$ cat src/rtl/if_fetch.sv
// Instruction-fetch stage: owns the PC and the IF/ID pipeline register.
// One action per edge: branch redirect, jump redirect, hold, memory wait, or fetch.
module if_fetch #(
    parameter logic [31:0] RESET_PC = 32'h0000_0000,
    parameter logic [31:0] NOP_WORD = 32'h0000_0000
) (
    input  logic        clk,
    input  logic        rst_n,
    output logic [31:0] IM_Addr,
    input  logic [31:0] IM_Data,
    input  logic        IM_Ready,
    input  logic        Stall,
    input  logic        Jump,
    input  logic [31:0] JumpTarget,
    input  logic        BranchTaken,
    input  logic [31:0] BranchTarget,
    output logic [31:0] IF_Order,
    output logic [31:0] IF_PC4,
    output logic        IF_Valid,
    output logic [31:0] PC
);

    localparam logic [31:0] RESET_PC_ALIGNED = {RESET_PC[31:2], 2'b00};

    logic [31:0] pcReg;
    logic [31:0] pcPlus4;
    logic [31:0] orderReg;
    logic [31:0] pc4Reg;
    logic        validReg;

    // Targets are forced word aligned, so their low bits never reach the PC.
    logic unusedLowBits;
    assign unusedLowBits = ^{BranchTarget[1:0], JumpTarget[1:0]};

    assign pcPlus4 = pcReg + 32'd4;

    always_ff @(posedge clk or negedge rst_n) begin
        if (!rst_n) begin
            pcReg    <= RESET_PC_ALIGNED;
            orderReg <= NOP_WORD;
            pc4Reg   <= 32'd0;
            validReg <= 1'b0;
        end else if (BranchTaken) begin
            // The branch is older than the jump in ID, so it wins.
            pcReg    <= {BranchTarget[31:2], 2'b00};
            orderReg <= NOP_WORD;
            pc4Reg   <= 32'd0;
            validReg <= 1'b0;
        end else if (Jump) begin
            pcReg    <= {JumpTarget[31:2], 2'b00};
            orderReg <= NOP_WORD;
            pc4Reg   <= 32'd0;
            validReg <= 1'b0;
        end else if (Stall) begin
            pcReg    <= pcReg;
            orderReg <= orderReg;
            pc4Reg   <= pc4Reg;
            validReg <= validReg;
        end else if (!IM_Ready) begin
            orderReg <= NOP_WORD;
            pc4Reg   <= 32'd0;
            validReg <= 1'b0;
        end else begin
            pcReg    <= pcPlus4;
            orderReg <= IM_Data;
            pc4Reg   <= pcPlus4;
            validReg <= 1'b1;
        end
    end

    assign PC       = pcReg;
    assign IM_Addr  = pcReg;
    assign IF_Order = orderReg;
    assign IF_PC4   = pc4Reg;
    assign IF_Valid = validReg;

endmodule
$ cat config.mk
export PLATFORM = asap7
export DESIGN_NAME = if_fetch
export DESIGN_NICKNAME = d
export VERILOG_FILES = /design/src/rtl/if_fetch.sv
export SDC_FILE = /design/constraint.sdc
export NUM_CORES = 1
export LEC_CHECK = 0
export ABC_AREA = 1
export BUFFER_PORTS_ARGS = -buffer_cell BUFx2_ASAP7_75t_R
export CORE_ASPECT_RATIO = 1.4
export CORE_MARGIN = 1
export CORE_UTILIZATION = 25
export CORNER = TC
export CTS_BUF_LIST = BUFx16f_ASAP7_75t_R
export DETAILED_ROUTE_END_ITERATION = 6
export HOLD_SLACK_MARGIN = 3.0
export PLACE_DENSITY = 0.55
export SYNTH_ARGS = -nofsm -noshare
export SYNTH_HDL_FRONTEND = slang
export SYNTH_SLANG_ARGS = --single-unit
$ cat constraint.sdc
# times in ps, capacitances in fF
create_clock -name clk -period 740 [get_ports clk]
set_input_delay 37 -clock clk [delete_from_list [all_inputs] [get_ports clk]]
set_output_delay 37 -clock clk [all_outputs]
set_load 1 [all_outputs]
$ cat asap7_excerpts/config.mk
# Some lines of asap7/config.mk
# A value set with ?= is a default, which the design's own settings replace.
export DONT_USE_CELLS          = *x1p*_ASAP7* *xp*_ASAP7*
export DONT_USE_CELLS          += SDF* ICG*
export IO_PLACER_H             ?= M4
export IO_PLACER_V             ?= M5
export MIN_ROUTING_LAYER       ?= M2
export MIN_CLK_ROUTING_LAYER   ?= M4
export MAX_ROUTING_LAYER       ?= M7
$ cat asap7_excerpts/tech.lef
# Some lines of asap7/lef/asap7_tech_1x_201209.lef
LAYER M1
  TYPE ROUTING ;
  DIRECTION VERTICAL ;
  PITCH 0.036 ;
  WIDTH 0.018 ;
END M1
LAYER M2
  TYPE ROUTING ;
  DIRECTION HORIZONTAL ;
  WIDTH 0.018 ;
  PITCH 0.045 0.036 ;
END M2
LAYER M3
  TYPE ROUTING ;
  DIRECTION VERTICAL ;
  PITCH 0.036 ;
  WIDTH 0.018 ;
END M3
LAYER M4
  TYPE ROUTING ;
  DIRECTION HORIZONTAL ;
  PITCH 0.048 ;
  WIDTH 0.024 ;
END M4
LAYER M5
  TYPE ROUTING ;
  DIRECTION VERTICAL ;
  PITCH 0.048 ;
  WIDTH 0.024 ;
END M5
LAYER M6
  TYPE ROUTING ;
  DIRECTION HORIZONTAL ;
  PITCH 0.064 ;
  WIDTH 0.032 ;
END M6
LAYER M7
  TYPE ROUTING ;
  DIRECTION VERTICAL ;
  PITCH 0.064 ;
  WIDTH 0.032 ;
  TYPE ROUTING ;
  DIRECTION VERTICAL ;
END M7
# Some lines of asap7/lef/asap7sc7p5t_28_R_1x_220121a.lef
SITE asap7sc7p5t
  CLASS CORE ;
  SIZE 0.054 BY 0.270 ;
END asap7sc7p5t
$ cat asap7_excerpts/setRC.tcl
# Some lines of asap7/setRC.tcl
# Resistance in kohm and capacitance in fF, per um of wire. Final timing uses extracted values instead.
set_layer_rc -layer M2 -resistance 4.62311E-02 -capacitance 1.84542E-01
set_layer_rc -layer M3 -resistance 3.63251E-02 -capacitance 1.53955E-01
set_layer_rc -layer M4 -resistance 2.03083E-02 -capacitance 1.89434E-01
set_layer_rc -layer M5 -resistance 1.93005E-02 -capacitance 1.71593E-01
set_layer_rc -layer M6 -resistance 1.18619E-02 -capacitance 1.76146E-01
set_layer_rc -layer M7 -resistance 1.25311E-02 -capacitance 1.47030E-01
set_wire_rc -signal -resistance 3.23151E-02 -capacitance 1.73323E-01
set_wire_rc -clock -resistance 5.13971E-02 -capacitance 1.44549E-01
$ cat asap7_excerpts/cells.lib
/* Parts of the Liberty data used for synthesis and timing (excerpt, values as in the source). It
   holds, for a selection of cell families, the type with the most instances after synthesis of the
   first run. Some cells of the worst setup path after synthesis of the first run are included.
   Delay tables are given for some arcs of that path, cut to the rows and columns near its slews and
   loads. Where several tables fit an arc's edges, the slowest sets its delay; tables that set no
   delay on this path are left out. Further tables are examples, with their first few index points
   only. All files have the units and conditions of the first. Everything else is left out. */
/* asap7/lib/NLDM/asap7sc7p5t_AO_RVT_TT_nldm_211120.lib.gz */
library (asap7sc7p5t_AO_RVT_TT_nldm_211120) {
  delay_model : table_lookup;
  capacitive_load_unit (1,ff);
  leakage_power_unit : "1pW";
  time_unit : "1ps";
  voltage_unit : "1V";
  input_threshold_pct_fall : 50;
  input_threshold_pct_rise : 50;
  nom_temperature : 25;
  nom_voltage : 0.7;
  output_threshold_pct_fall : 50;
  output_threshold_pct_rise : 50;
  slew_lower_threshold_pct_fall : 10;
  slew_lower_threshold_pct_rise : 10;
  slew_upper_threshold_pct_fall : 90;
  slew_upper_threshold_pct_rise : 90;
  operating_conditions (PVT_0P7V_25C) {
    process : 1;
    temperature : 25;
    voltage : 0.7;
  }
  lu_table_template (delay_template_7x7_x1) {
    variable_1 : input_net_transition;
    variable_2 : total_output_net_capacitance;
  }
  cell (AOI21x1_ASAP7_75t_R) {
    area : 0.11664;
    leakage_power () {
      value : 126.959;
    }
    pin (Y) {
      direction : output;
      function : "(!A1 * !B) + (!A2 * !B)";
      timing () {
        related_pin : "A2";
        timing_sense : negative_unate;
        timing_type : combinational;
        cell_rise (delay_template_7x7_x1) {
          index_1 ("5, 10, 20");
          index_2 ("0.36, 0.72, 1.44");
          values ( \
            "8.81627, 10.2534, 13.0825", \
            "10.205, 11.6247, 14.4887", \
            "12.4691, 14.1163, 17.1697" \
          );
        }
      }
    }
    pin (A1) {
      direction : input;
      capacitance : 1.11252;
      rise_capacitance : 1.09883;
      fall_capacitance : 1.11252;
    }
    pin (A2) {
      direction : input;
      capacitance : 0.963289;
      rise_capacitance : 0.963289;
      fall_capacitance : 0.962465;
    }
    pin (B) {
      direction : input;
      capacitance : 1.13437;
      rise_capacitance : 1.13437;
      fall_capacitance : 1.1324;
    }
  }
}
/* asap7/lib/NLDM/asap7sc7p5t_INVBUF_RVT_TT_nldm_220122.lib.gz */
library (asap7sc7p5t_INVBUF_RVT_TT_nldm_211120) {
  cell (BUFx2_ASAP7_75t_R) {
    area : 0.0729;
    leakage_power () {
      value : 136.426;
    }
    pin (Y) {
      direction : output;
      function : "A";
    }
    pin (A) {
      direction : input;
      capacitance : 0.534279;
      rise_capacitance : 0.534279;
      fall_capacitance : 0.53423;
    }
  }
  cell (INVx1_ASAP7_75t_R) {
    area : 0.04374;
    leakage_power () {
      value : 51.1588;
    }
    pin (Y) {
      direction : output;
      function : "!A";
    }
    pin (A) {
      direction : input;
      capacitance : 0.619928;
      rise_capacitance : 0.619928;
      fall_capacitance : 0.619647;
    }
  }
}
/* asap7/lib/NLDM/asap7sc7p5t_OA_RVT_TT_nldm_211120.lib.gz */
library (asap7sc7p5t_OA_RVT_TT_nldm_211120) {
  lu_table_template (delay_template_7x7_x1) {
    variable_1 : input_net_transition;
    variable_2 : total_output_net_capacitance;
  }
  cell (OAI21x1_ASAP7_75t_R) {
    area : 0.11664;
    pin (Y) {
      direction : output;
      function : "(!A1 * !A2) + (!B)";
      timing () {
        related_pin : "A2";
        timing_sense : negative_unate;
        timing_type : combinational;
        cell_fall (delay_template_7x7_x1) {
          index_1 ("5, 10, 20");
          index_2 ("0.72, 1.44, 2.88");
          values ( \
            "7.93771, 10.0274, 14.1564", \
            "9.15038, 11.2579, 15.4091", \
            "11.1191, 13.4981, 17.8524" \
          );
        }
      }
    }
    pin (A1) {
      direction : input;
      capacitance : 1.1124;
      rise_capacitance : 1.1124;
      fall_capacitance : 1.09705;
    }
    pin (A2) {
      direction : input;
      capacitance : 0.952497;
      rise_capacitance : 0.952497;
      fall_capacitance : 0.952422;
    }
    pin (B) {
      direction : input;
      capacitance : 1.25069;
      rise_capacitance : 1.24855;
      fall_capacitance : 1.25069;
    }
  }
}
/* asap7/lib/NLDM/asap7sc7p5t_SEQ_RVT_TT_nldm_220123.lib */
library (asap7sc7p5t_SEQ_RVT_TT_nldm_220123) {
  lu_table_template (delay_template_7x7) {
    variable_1 : input_net_transition;
    variable_2 : total_output_net_capacitance;
  }
  power_lut_template (passive_power_template_7x1) {
    variable_1 : input_transition_time;
  }
  cell (DFFASRHQNx1_ASAP7_75t_R) {
    area : 0.37908;
    leakage_power () {
      value : 288.555;
    }
    pin (QN) {
      direction : output;
      function : "IQN";
      timing () {
        related_pin : "CLK";
        timing_sense : non_unate;
        timing_type : rising_edge;
        cell_rise (delay_template_7x7) {
          index_1 ("5, 10");
          index_2 ("1.44, 2.88, 5.76");
          values ( \
            "56.4726, 65.0016, 79.1087", \
            "58.1956, 66.7304, 80.8384" \
          );
        }
      }
    }
    pin (CLK) {
      direction : input;
      capacitance : 0.462899;
      rise_capacitance : 0.462899;
      fall_capacitance : 0.461096;
      internal_power () {
        when : "(!D * !RESETN * !SETN * !QN)";
        rise_power (passive_power_template_7x1) {
          index_1 ("5, 10, 20");
          values ( \
            "0.267014, 0.264108, 0.259228" \
          );
        }
      }
    }
    pin (D) {
      direction : input;
      capacitance : 0.561679;
      rise_capacitance : 0.561679;
      fall_capacitance : 0.558755;
    }
    pin (RESETN) {
      direction : input;
      capacitance : 0.73979;
      rise_capacitance : 0.73979;
      fall_capacitance : 0.737324;
    }
    pin (SETN) {
      direction : input;
      capacitance : 1.07945;
      rise_capacitance : 1.07724;
      fall_capacitance : 1.07945;
    }
    ff (IQN,IQNN) {
      clear : "!SETN";
      clocked_on : "CLK";
      next_state : "!D";
      preset : "!RESETN";
    }
  }
}
/* asap7/lib/NLDM/asap7sc7p5t_SIMPLE_RVT_TT_nldm_211120.lib.gz */
library (asap7sc7p5t_SIMPLE_RVT_TT_nldm_211120) {
  lu_table_template (delay_template_7x7_x1) {
    variable_1 : input_net_transition;
    variable_2 : total_output_net_capacitance;
  }
  cell (NAND2x1_ASAP7_75t_R) {
    area : 0.08748;
    pin (Y) {
      direction : output;
      function : "(!A) + (!B)";
      timing () {
        related_pin : "A";
        timing_sense : negative_unate;
        timing_type : combinational;
        cell_rise (delay_template_7x7_x1) {
          index_1 ("20, 40");
          index_2 ("2.88, 5.76");
          values ( \
            "24.5881, 36.0576", \
            "32.1452, 43.7216" \
          );
        }
      }
    }
    pin (A) {
      direction : input;
      capacitance : 0.990183;
      rise_capacitance : 0.990183;
      fall_capacitance : 0.953971;
    }
    pin (B) {
      direction : input;
      capacitance : 0.990331;
      rise_capacitance : 0.988843;
      fall_capacitance : 0.990331;
    }
  }
  cell (NOR2x1_ASAP7_75t_R) {
    area : 0.08748;
    pin (Y) {
      direction : output;
      function : "(!A * !B)";
      timing () {
        related_pin : "A";
        timing_sense : negative_unate;
        timing_type : combinational;
        cell_fall (delay_template_7x7_x1) {
          index_1 ("20, 40");
          index_2 ("0.72, 1.44");
          values ( \
            "13.661, 16.4268", \
            "18.1092, 21.9899" \
          );
        }
      }
    }
    pin (A) {
      direction : input;
      capacitance : 1.00136;
      rise_capacitance : 0.963743;
      fall_capacitance : 1.00136;
    }
    pin (B) {
      direction : input;
      capacitance : 1.01718;
      rise_capacitance : 1.01718;
      fall_capacitance : 1.01471;
    }
  }
  cell (XOR2x2_ASAP7_75t_R) {
    area : 0.16038;
    pin (Y) {
      direction : output;
      function : "(A * !B) + (!A * B)";
      timing () {
        related_pin : "A";
        timing_sense : negative_unate;
        timing_type : combinational;
        when : "B";
        cell_rise (delay_template_7x7_x1) {
          index_1 ("5, 10, 20");
          index_2 ("1.44, 2.88, 5.76");
          values ( \
            "32.1664, 35.9781, 42.4961", \
            "33.7981, 37.603, 44.1245", \
            "37.0541, 40.8184, 47.3287" \
          );
        }
      }
    }
    pin (A) {
      direction : input;
      capacitance : 0.920837;
      rise_capacitance : 0.839147;
      fall_capacitance : 0.920837;
    }
    pin (B) {
      direction : input;
      capacitance : 0.972031;
      rise_capacitance : 0.972031;
      fall_capacitance : 0.964337;
    }
  }
}
### The excerpt's cells in the synthesized netlist of the first run

Cells by type:

| library cell | count | total area (um^2) |
|---|---|---|
| INVx1 | 104 | 4.549 |
| DFFASRHQNx1 | 93 | 35.254 |
| BUFx2 | 58 | 4.228 |
| AOI21x1 | 47 | 5.482 |
| NOR2x1 | 46 | 4.024 |
| NAND2x1 | 41 | 3.587 |
| OAI21x1 | 32 | 3.732 |
| XOR2x2 | 19 | 3.047 |
| types not in the excerpt (24) | 175 | 19.260 |
| all cells | 615 | 83.164 |

### Worst setup path after synthesis of the first run, arc by arc

Ideal clock, no wire load.

| launch | value |
|---|---|
| kind | register to register |
| launch clock arrival | 0.0 ps |

Arcs:

| library cell | timing arc | edge in and out | input transition (ps) | load (fF) | arc delay (ps) | arrival at the output (ps) |
|---|---|---|---|---|---|---|
| DFFASRHQNx1 | CLK -> QN | rise -> rise | 0.0 | 4.80 | 72.7 | 72.7 |
| NOR2x2 | A -> Y | rise -> fall | 55.2 | 5.05 | 30.0 | 102.7 |
| NAND2x2 | A -> Y | fall -> rise | 32.1 | 3.72 | 24.6 | 127.2 |
| NOR2x1 | B -> Y | rise -> fall | 27.7 | 1.87 | 18.4 | 145.6 |
| NAND2x1 | A -> Y | fall -> rise | 25.8 | 3.46 | 29.1 | 174.7 |
| NOR2x1 | A -> Y | rise -> fall | 39.1 | 0.92 | 19.0 | 193.7 |
| XOR2x2 | A -> Y | fall -> rise | 18.8 | 1.50 | 36.8 | 230.5 |
| OAI21x1 | A2 -> Y | rise -> fall | 13.1 | 0.96 | 10.5 | 241.0 |
| AOI21x1 | A2 -> Y | fall -> rise | 13.9 | 0.56 | 11.9 | 252.9 |

| at the end point | value |
|---|---|
| data arrival time | 252.9 ps |
| required time | 717.8 ps |
| slack | 464.9 ps |

==> run summary, run 1 <==
postcts setup bufs: 0
Worst EP arrival: 454 ps
die area: 411 um2
largest net degree at the start of global routing: 54
Placed Instances: 1025
max cap viols: 0
DRC: 0
hold buffer count at cts: 1
port bufs: 220
RSZ-0062 raised after global routing: no
Switch Pwr: 135 uW
antenna-violating nets left: 0
register area share after synthesis: 42.4%
startpoint type of the worst setup path: input pin
worst-margin pin slew: 224 ps
1st-pass router iterations: 3
Min-Delay Path Class: in2reg
fin. max-slew vios: 0
WL/cell: 2.44 um
Pwr Density: 3530 mW/mm2
Post-DP HPWL: 1960 um
GR Util M4: 3.31%
Post-Layout Cell Count: 1042
Clock Power Share: 41.4%
# resized after CTS: 0
fin nets: 981
share of cells above drive strength 1: 37.1%
Worst Skew: 4.09 ps
Total GRT Usage: 7.49%
CTS Buf Count: 9
CP required: 760 ps
area grow syn2layout: 27.9%
chip width: 17.4 um
Vias: 6603
dominant register cell in the synthesized netlist: DFFASRHQNx1
Crit. End Element: register
Ports: 231
commonest non-fill, non-tap cell in the layout: BUFx2
H-tree depth: 3
GR Layer Usage M3: 14.2%
Worst Setup Path Type: in2reg
Clock Sinks: 93
status: complete, no violations
Clock Path Buffers: 2
Post-synth ARST share: 100%
Reg clk slew, reported paths: 14 ps
initial DRC count: 128
RePlAce Congestion: 0.576
FP Rows: 79
Flop pwr share: 31.8%
Synth cell types: 32
number of global-route vias before repair: 6302
Net Sw Frac: 35.9%
part of the cycle the worst path needs: 58.7%
cell area after synthesis: 83.2 um2
core box area: 327 um2
Crit Path Max Fanout: 49
max frequency: 2300 MHz
TNS Setup: 0 ps
ant diodes: 0
TritonCTS clock tree: done
Mean Syn Cell Area: 0.135 um2
final setup vio count: 0
Internal Power: 241 uW
cells after synthesis: 615
Final Critical Period: 434 ps
Max VDD drop: 0.00135 V
leakage: 0.0716 uW
root buffer cell: BUFx16f
global route hottest layer: M2
DRT Wirelength: 2540 um
Yosys reg bits: 93
grt ovf: 0
Clock Latency Late Sink: 50 ps
Vias/cell: 6.34
Yosys warnings: 1
final hold violation count: 0
commonest non-fill, non-tap cells in the layout: BUFx2, INVx1, DFFASRHQNx1, TIEHIx1, AOI21x1
Initial Util: 25.4%
chip height: 23.6 um
M2 global-route usage: 15.7%
Max transition margin: 30.0%
logic gate share of total power: 26.7%
first-pass GRT wire length: 3710 um
-- power by group through the flow --
stage	logic, uW	clock network, uW	registers, uW
finish	100	156	119
global route	107	164	120
CTS	102	159	120
detailed placement	101	0	122
global placement	101	0	122
floorplan	72.3	0	120
-- flip-flops by register name, indices dropped and copies added, names as in the netlist --
signal and flops:
IF_Order 32, IF_PC4 30, IF_Valid 1, IM_Addr 30
-- path summary, 6_finish.rpt --
check / start / cells past startpoint / endpoint / slack (ps)
min in group asynchronous: rst_n / 2 / IF_Order[15] / 9
setup / recovery: Jump / 5 / IF_PC4[5] / 306
hold / removal: IM_Data[21] / 2 / IF_Order[21] / 8
setup reg to reg: IM_Addr[2] / 8 / IM_Addr[31] / 425
max in group asynchronous: rst_n / 3 / IF_Order[13] / 556
hold reg to reg: IF_PC4[26] / 1 / IF_PC4[26] / 57
-- synthesized netlist by cell type, types with 8 or more instances --
| cell type | instances | share of area [%] |
|---|---|---|
| INVx1 | 104 | 5.5 |
| AO32x1 | 39 | 5.5 |
| AOI21x1 | 47 | 6.6 |
| OR3x1 | 8 | 0.84 |
| OA21x2 | 32 | 3.9 |
| AND2x2 | 15 | 1.6 |
| OAI22x1 | 8 | 1.4 |
| DFFASRHQNx1 | 93 | 42 |
| XOR2x2 | 19 | 3.7 |
| OAI21x1 | 32 | 4.5 |
| AND3x1 | 16 | 1.7 |
| BUFx2 | 58 | 5.1 |
| NAND2x1 | 41 | 4.3 |
| AO21x1 | 12 | 1.3 |
| NOR2x1 | 46 | 4.8 |
-- routing by layer --
metal | wire length [um] | vias up
M2 | 941 | 3624
M7 | 0 | -
M5 | 188 | 0
M1 | - | 2424
M4 | 241 | 145
M6 | 0 | 0
M3 | 1170 | 410
-- worst max-delay path, stage by stage --
cell	delay, ps
BUFx2	51
NOR2x1	86
AND2x2	92
INVx1	116
OAI22x1	41
-- metrics by stage --
step                      total power, uW  hold WS (ps)  utilization (%)  area, um2  setup WS, ps
after floorplan                       192          15.8                -       87.4           465
after global placement                222          55.1             31.4        103           267
after detailed placement              223          53.9             31.4        103           259
after CTS                             380          5.54             32.5        106           308
after global routing                  391          5.05             32.5        106           279
final                                 375          8.34             32.5        106           306
-- cells by family after synthesis --
| family | after synthesis | share of synthesized area [%] |
|---|---|---|
| buffers and inverters | 176 | 12.5 |
| other | 2 | 0.105 |
| DFF | 93 | 42.4 |
| xor gates and xnor gates | 19 | 3.66 |
| and+or+nand+nor | 134 | 14.6 |
| AOI/OAI and AO/OA | 191 | 26.7 |
-- area by class of cell --
type	count	area, um2
Clock buffer	9	2.89
Clock inverter	7	0.612
Fill cell	1674	221
Inverter	106	4.68
Multi-Input combinational cell	344	37.4
Sequential cell	93	35.3
Tap cell	158	4.61
Tie cell	99	4.33
Timing Repair Buffer	226	16.6
Power figures use the tool's default switching activity.
==> run 2: changes to the inputs <==
Settings changed: PLACE_DENSITY 0.55 to 0.57.
Clock period 740 ps to 375 ps, I/O delays scaled along.
==> run 2 against run 1 <==
  * Utilization rose by 1.6 points
  * Global-route usage rose by 0.076 points
  * Cell count rose by 6.0%
  * Register-to-register slack got worse by 360 ps
  * Total power rose by 100%
  * Sequential cell count did not move
  * Critical path type is now reg2reg
  * Critical path depth rose by 3
==> run summary, run 2 (synthesis gave the netlist of run 1 again) <==
status: complete, no violations
part of the cycle the worst path needs: 83.0%
worst hold slack: 7.42 ps
core box area: 327 um2
chip height: 23.6 um
Worst path max stage delay: 80 ps
CTS Buf Count: 9
DRT Wirelength: 2580 um
Total GRT Usage: 7.57%
fillcell total: 1671
Multi-input gate area: 37.4 um2
family with the most delay on the worst path: simple AND/OR/NAND/NOR gates
TritonCTS clock tree: done
crit path cell chain: NOR2x2 -> NAND2x2 -> NOR2x1 -> NAND2x1 -> NOR2x1 -> XOR2x2 -> OAI21x1 -> AOI21x1
die area: 411 um2
commonest non-fill, non-tap cells in the layout: BUFx2, INVx1, DFFASRHQNx1, TIEHIx1, AOI21x1
Crit Path Max Fanout: 5
fin nets: 1044
Ports: 231
ant diodes: 0
Placed Instances: 1032
Post-DP HPWL: 1980 um
DRC: 0
FP Rows: 79
1st-pass router iterations: 4
grt ovf: 0
startpoint type of the worst setup path: register
Core Util, Final: 34.1%
final hold violation count: 0
worst-margin pin slew: 184 ps
Vias: 6926
TNS Setup: 0 ps
fin. max-slew vios: 0
Worst EP arrival: 342 ps
Reg-to-Reg End: IM_Addr[31]
antenna-violating nets left: 0
share of cells above drive strength 1: 41.3%
Clock Latency Late Sink: 50 ps
CP required: 406 ps
WL/cell: 2.34 um
max cap viols: 0
leakage: 0.0767 uW
first-pass GRT wire length: 3770 um
Worst Skew: 4.24 ps
Max VDD drop: 0.00273 V
port bufs: 220
register area: 35.3 um2
worst reg2reg setup slack: 64 ps
Post-Layout Cell Count: 1105
largest net degree at the start of global routing: 49
most frequent CP cell: NOR2x1
number of global-route vias before repair: 6528
Min-Delay Path Class: in2reg
Clock Sinks: 93
DP Area: 104 um2
RSZ-0062 raised after global routing: no
RePlAce Congestion: 0.548
hold_sp: JumpTarget[12]
Largest register FFs: 32
chip width: 17.4 um
M3 wire len: 1210 um
area grow syn2layout: 34.3%
Hold Path Depth: 4
H-tree depth: 3
CP max-delay cell: DFFASRHQNx1
Initial Util: 25.4%
final setup vio count: 0
Pwr Density: 6730 mW/mm2
Crit. End Element: register
worst hold endpoint: IM_Addr[12]
worst reg-to-reg path cell count: 8
commonest non-fill, non-tap cell in the layout: BUFx2
Final Critical Period: 311 ps
postcts setup bufs: 0
Clock Path Buffers: 2
Vias/cell: 6.27
DR WL M4: 251 um
max frequency: 3210 MHz
M2 Wirelength: 939 um
Worst Setup Path Type: reg2reg
Reg clk slew, reported paths: 13 ps
r2r startpoint: IM_Addr[2]
Max transition margin: 42.4%
design area: 112 um2
CP bufs+invs: 0
root buffer cell: BUFx16f
initial DRC count: 110
[run 2: through the flow]
step,worst slack (ps),total power [uW]
floorplan,99.9,378
global placement,64.8,440
detailed placement,62.8,441
CTS,63.2,760
global route,49.8,781
finish,63.6,752
[run 2: final cells by class]
type	count	area share [%]
clock buffer	9	2.58
inverter	106	4.19
clock inverter	7	0.914
tap	158	4.13
sequential	93	31.6
tie	99	3.88
timing repair buffer	289	19.2
multi-input combinational	344	33.5
[run 2: timing repair]
item,CTS,global route
resized for setup,0,0
hold endpoints to repair,92,0
hold buffers,57,0
[run 2: where the power goes]
part           leakage, uW  switching, uW  internal [uW]  total (uW)
Clock              0.00528            132            174         306
Combinational       0.0570            115           94.9         210
Sequential          0.0145           21.5            214         236
Total               0.0767            269            483         752
[run 2: worst max-delay path by stage]
stage / startpoint / end / slack, ps / cells after the start
after floorplan: IM_Addr[2] / IM_Addr[31] / 100 / 8
after global placement: IM_Addr[2] / IM_Addr[31] / 65 / 8
after detailed placement: IM_Addr[2] / IM_Addr[31] / 63 / 8
after CTS: IM_Addr[2] / IM_Addr[31] / 63 / 8
after global routing: IM_Addr[2] / IM_Addr[31] / 50 / 8
final: IM_Addr[2] / IM_Addr[31] / 64 / 8
[run 2: tightest hold or removal path: stages]
cell and delay, ps:
BUFx2 16, OAI21x1 10, AO21x1 16, AOI22x1 9
[run 2: routing by layer]
| metal | up-vias | part of all wire, % | GRT usage, % |
|---|---|---|---|
| M4 | 146 | 9.7 | 3.31 |
| M1 | 2550 | - | - |
| M5 | 0 | 6.9 | 3.52 |
| M7 | - | 0 | 0 |
| M3 | 416 | 47 | 14.6 |
| M2 | 3814 | 36 | 15.9 |
| M6 | 0 | 0 | 0 |
==> run 3: changes to the inputs <==
Clock period 375 ps to 260 ps, I/O delays scaled along.
==> run 3 against run 2 <==
  * Clock power increased by 48%
  * Sequential power up 41%
  * Cell count increased by 11%
  * The flow now finishes with violations (setup timing)
  * Highest routed layer unchanged
  * Non-clock buffer count grew 118
  * Sequential share of layout area shrank 2.8 points
  * Via count up 6.0%
==> run summary, run 3 (synthesis gave the netlist of run 1 again) <==
RSZ-0062 raised after global routing: yes
chip height: 23.6 um
TritonCTS clock tree: done
Placed Instances: 1090
core box area: 327 um2
register area: 35.3 um2
H-tree depth: 3
Crit. End Element: register
port bufs: 220
Core Util, Final: 37.5%
fin. max-slew vios: 0
TNS Setup: -99.7 ps
fillcell total: 1710
Clock Path Buffers: 2
design area: 123 um2
chip width: 17.4 um
CTS Buf Count: 9
Post-DP HPWL: 2080 um
Clock Latency Late Sink: 50 ps
worst-margin pin slew: 143 ps
share of cells above drive strength 1: 49.4%
leakage: 0.0920 uW
Worst Skew: 4.02 ps
Crit Path Max Fanout: 5
Clock Sinks: 93
status: complete, but fails checks
Largest register FFs: 32
DP Area: 109 um2
number of global-route vias before repair: 7088
final setup vio count: 22
Post-Layout Cell Count: 1223
Worst Setup Path Type: reg2reg
antenna-violating nets left: 0
commonest non-fill, non-tap cell in the layout: BUFx2
grt ovf: 0
initial DRC count: 109
RePlAce Congestion: 0.564
Min-Delay Path Class: in2reg
FP Rows: 79
Total GRT Usage: 7.84%
fin nets: 1162
root buffer cell: BUFx16f
area grow syn2layout: 47.4%
final hold violation count: 0
Ports: 231
DRC: 0
WL/cell: 2.18 um
first-pass GRT wire length: 3940 um
Worst EP arrival: 302 ps
ant diodes: 0
max frequency: 3680 MHz
Max VDD drop: 0.00446 V
Vias: 7341
1st-pass router iterations: 4
Reg clk slew, reported paths: 13 ps
CP required: 290 ps
Max transition margin: 55.2%
max cap viols: 0
violated checks: setup timing
startpoint type of the worst setup path: register
final worst slack: -11.7 ps
DRT Wirelength: 2670 um
commonest non-fill, non-tap cells in the layout: BUFx2, INVx1, DFFASRHQNx1, TIEHIx1, BUFx3
Pwr Density: 9460 mW/mm2
die area: 411 um2
Final Critical Period: 272 ps
Initial Util: 25.4%
Vias/cell: 6.00
Multi-input gate area: 38.4 um2
largest net degree at the start of global routing: 49
part of the cycle the worst path needs: 104%
[run 3: cell types whose count changed in the layout (fill, tap and decap cells not counted), sizes merged]
cell,before,now
CKINVDC,2,1
INV,111,112
BUF,298,416
[run 3: cell type report]
type / instances / share of cell area, %
clock inverter: 7 / 0.773
inverter: 106 / 3.87
multi-input combinational: 344 / 31.3
sequential: 93 / 28.8
timing repair buffer: 407 / 25.6
tap: 158 / 3.76
clock buffer: 9 / 2.36
tie: 99 / 3.53
[run 3: worst max-delay path, cell delays in order (launching register included)]
cell and delay (ps):
DFFASRHQNx1 66, NOR2x2 27, NAND2x2 22, NOR2x2 23
NAND2x2 25, BUFx6f 22, XOR2x2 28, AOI21x1 12
OA21x2 24
[run 3: repair_timing]
action / in CTS / in global routing
gates resized for setup: 3 / 16
pin swaps: 12 / 21
setup endpoints to repair: 31 / 44
setup buffers: 4 / 10
hold buffers: 101 / 2
hold endpoints to repair: 85 / 2
cloned: 0 / 0
[run 3: power by group]
part | switching [uW] | internal (uW)
Sequential | 23.2 | 309
Clock | 198 | 255
Combinational | 192 | 182
[run 3: layer usage]
metal	share of wire (%)	routed length, um	track usage, %	vias up
M7	0	0	0	-
M6	0	0	0	0
M4	8.8	236	2.63	140
M3	49	1320	16.1	446
M2	36	964	16.3	3970
M1	-	-	-	2785
M5	5.7	152	3.26	0
[run 3: metrics by stage]
step | power, uW | setup slack, ps | hold WS (ps)
5_1_grt | 1200 | -23.5 | 3.03
3_5_place_dp | 670 | -15.4 | 28.3
6_report | 1160 | -11.7 | 5.91
2_1_floorplan | 546 | -8.79 | -8.16
4_1_cts | 1160 | -14.9 | 3.11
3_3_place_gp | 670 | -14.0 | 28.0
[run 3: path summary, 6_finish.rpt]
| path | start | endpoint | slack [ps] | depth (start not counted) |
|---|---|---|---|---|
| max in group asynchronous | rst_n | IM_Addr[29] | 181 | 4 |
| min reg2reg | IF_PC4[25] | IF_PC4[25] | 56 | 1 |
| max | IM_Addr[2] | IM_Addr[18] | -12 | 8 |
| min in group asynchronous | rst_n | IF_Order[26] | 19 | 4 |
| max reg2reg | IM_Addr[2] | IM_Addr[18] | -12 | 8 |
| min | BranchTarget[24] | IM_Addr[24] | 6 | 4 |
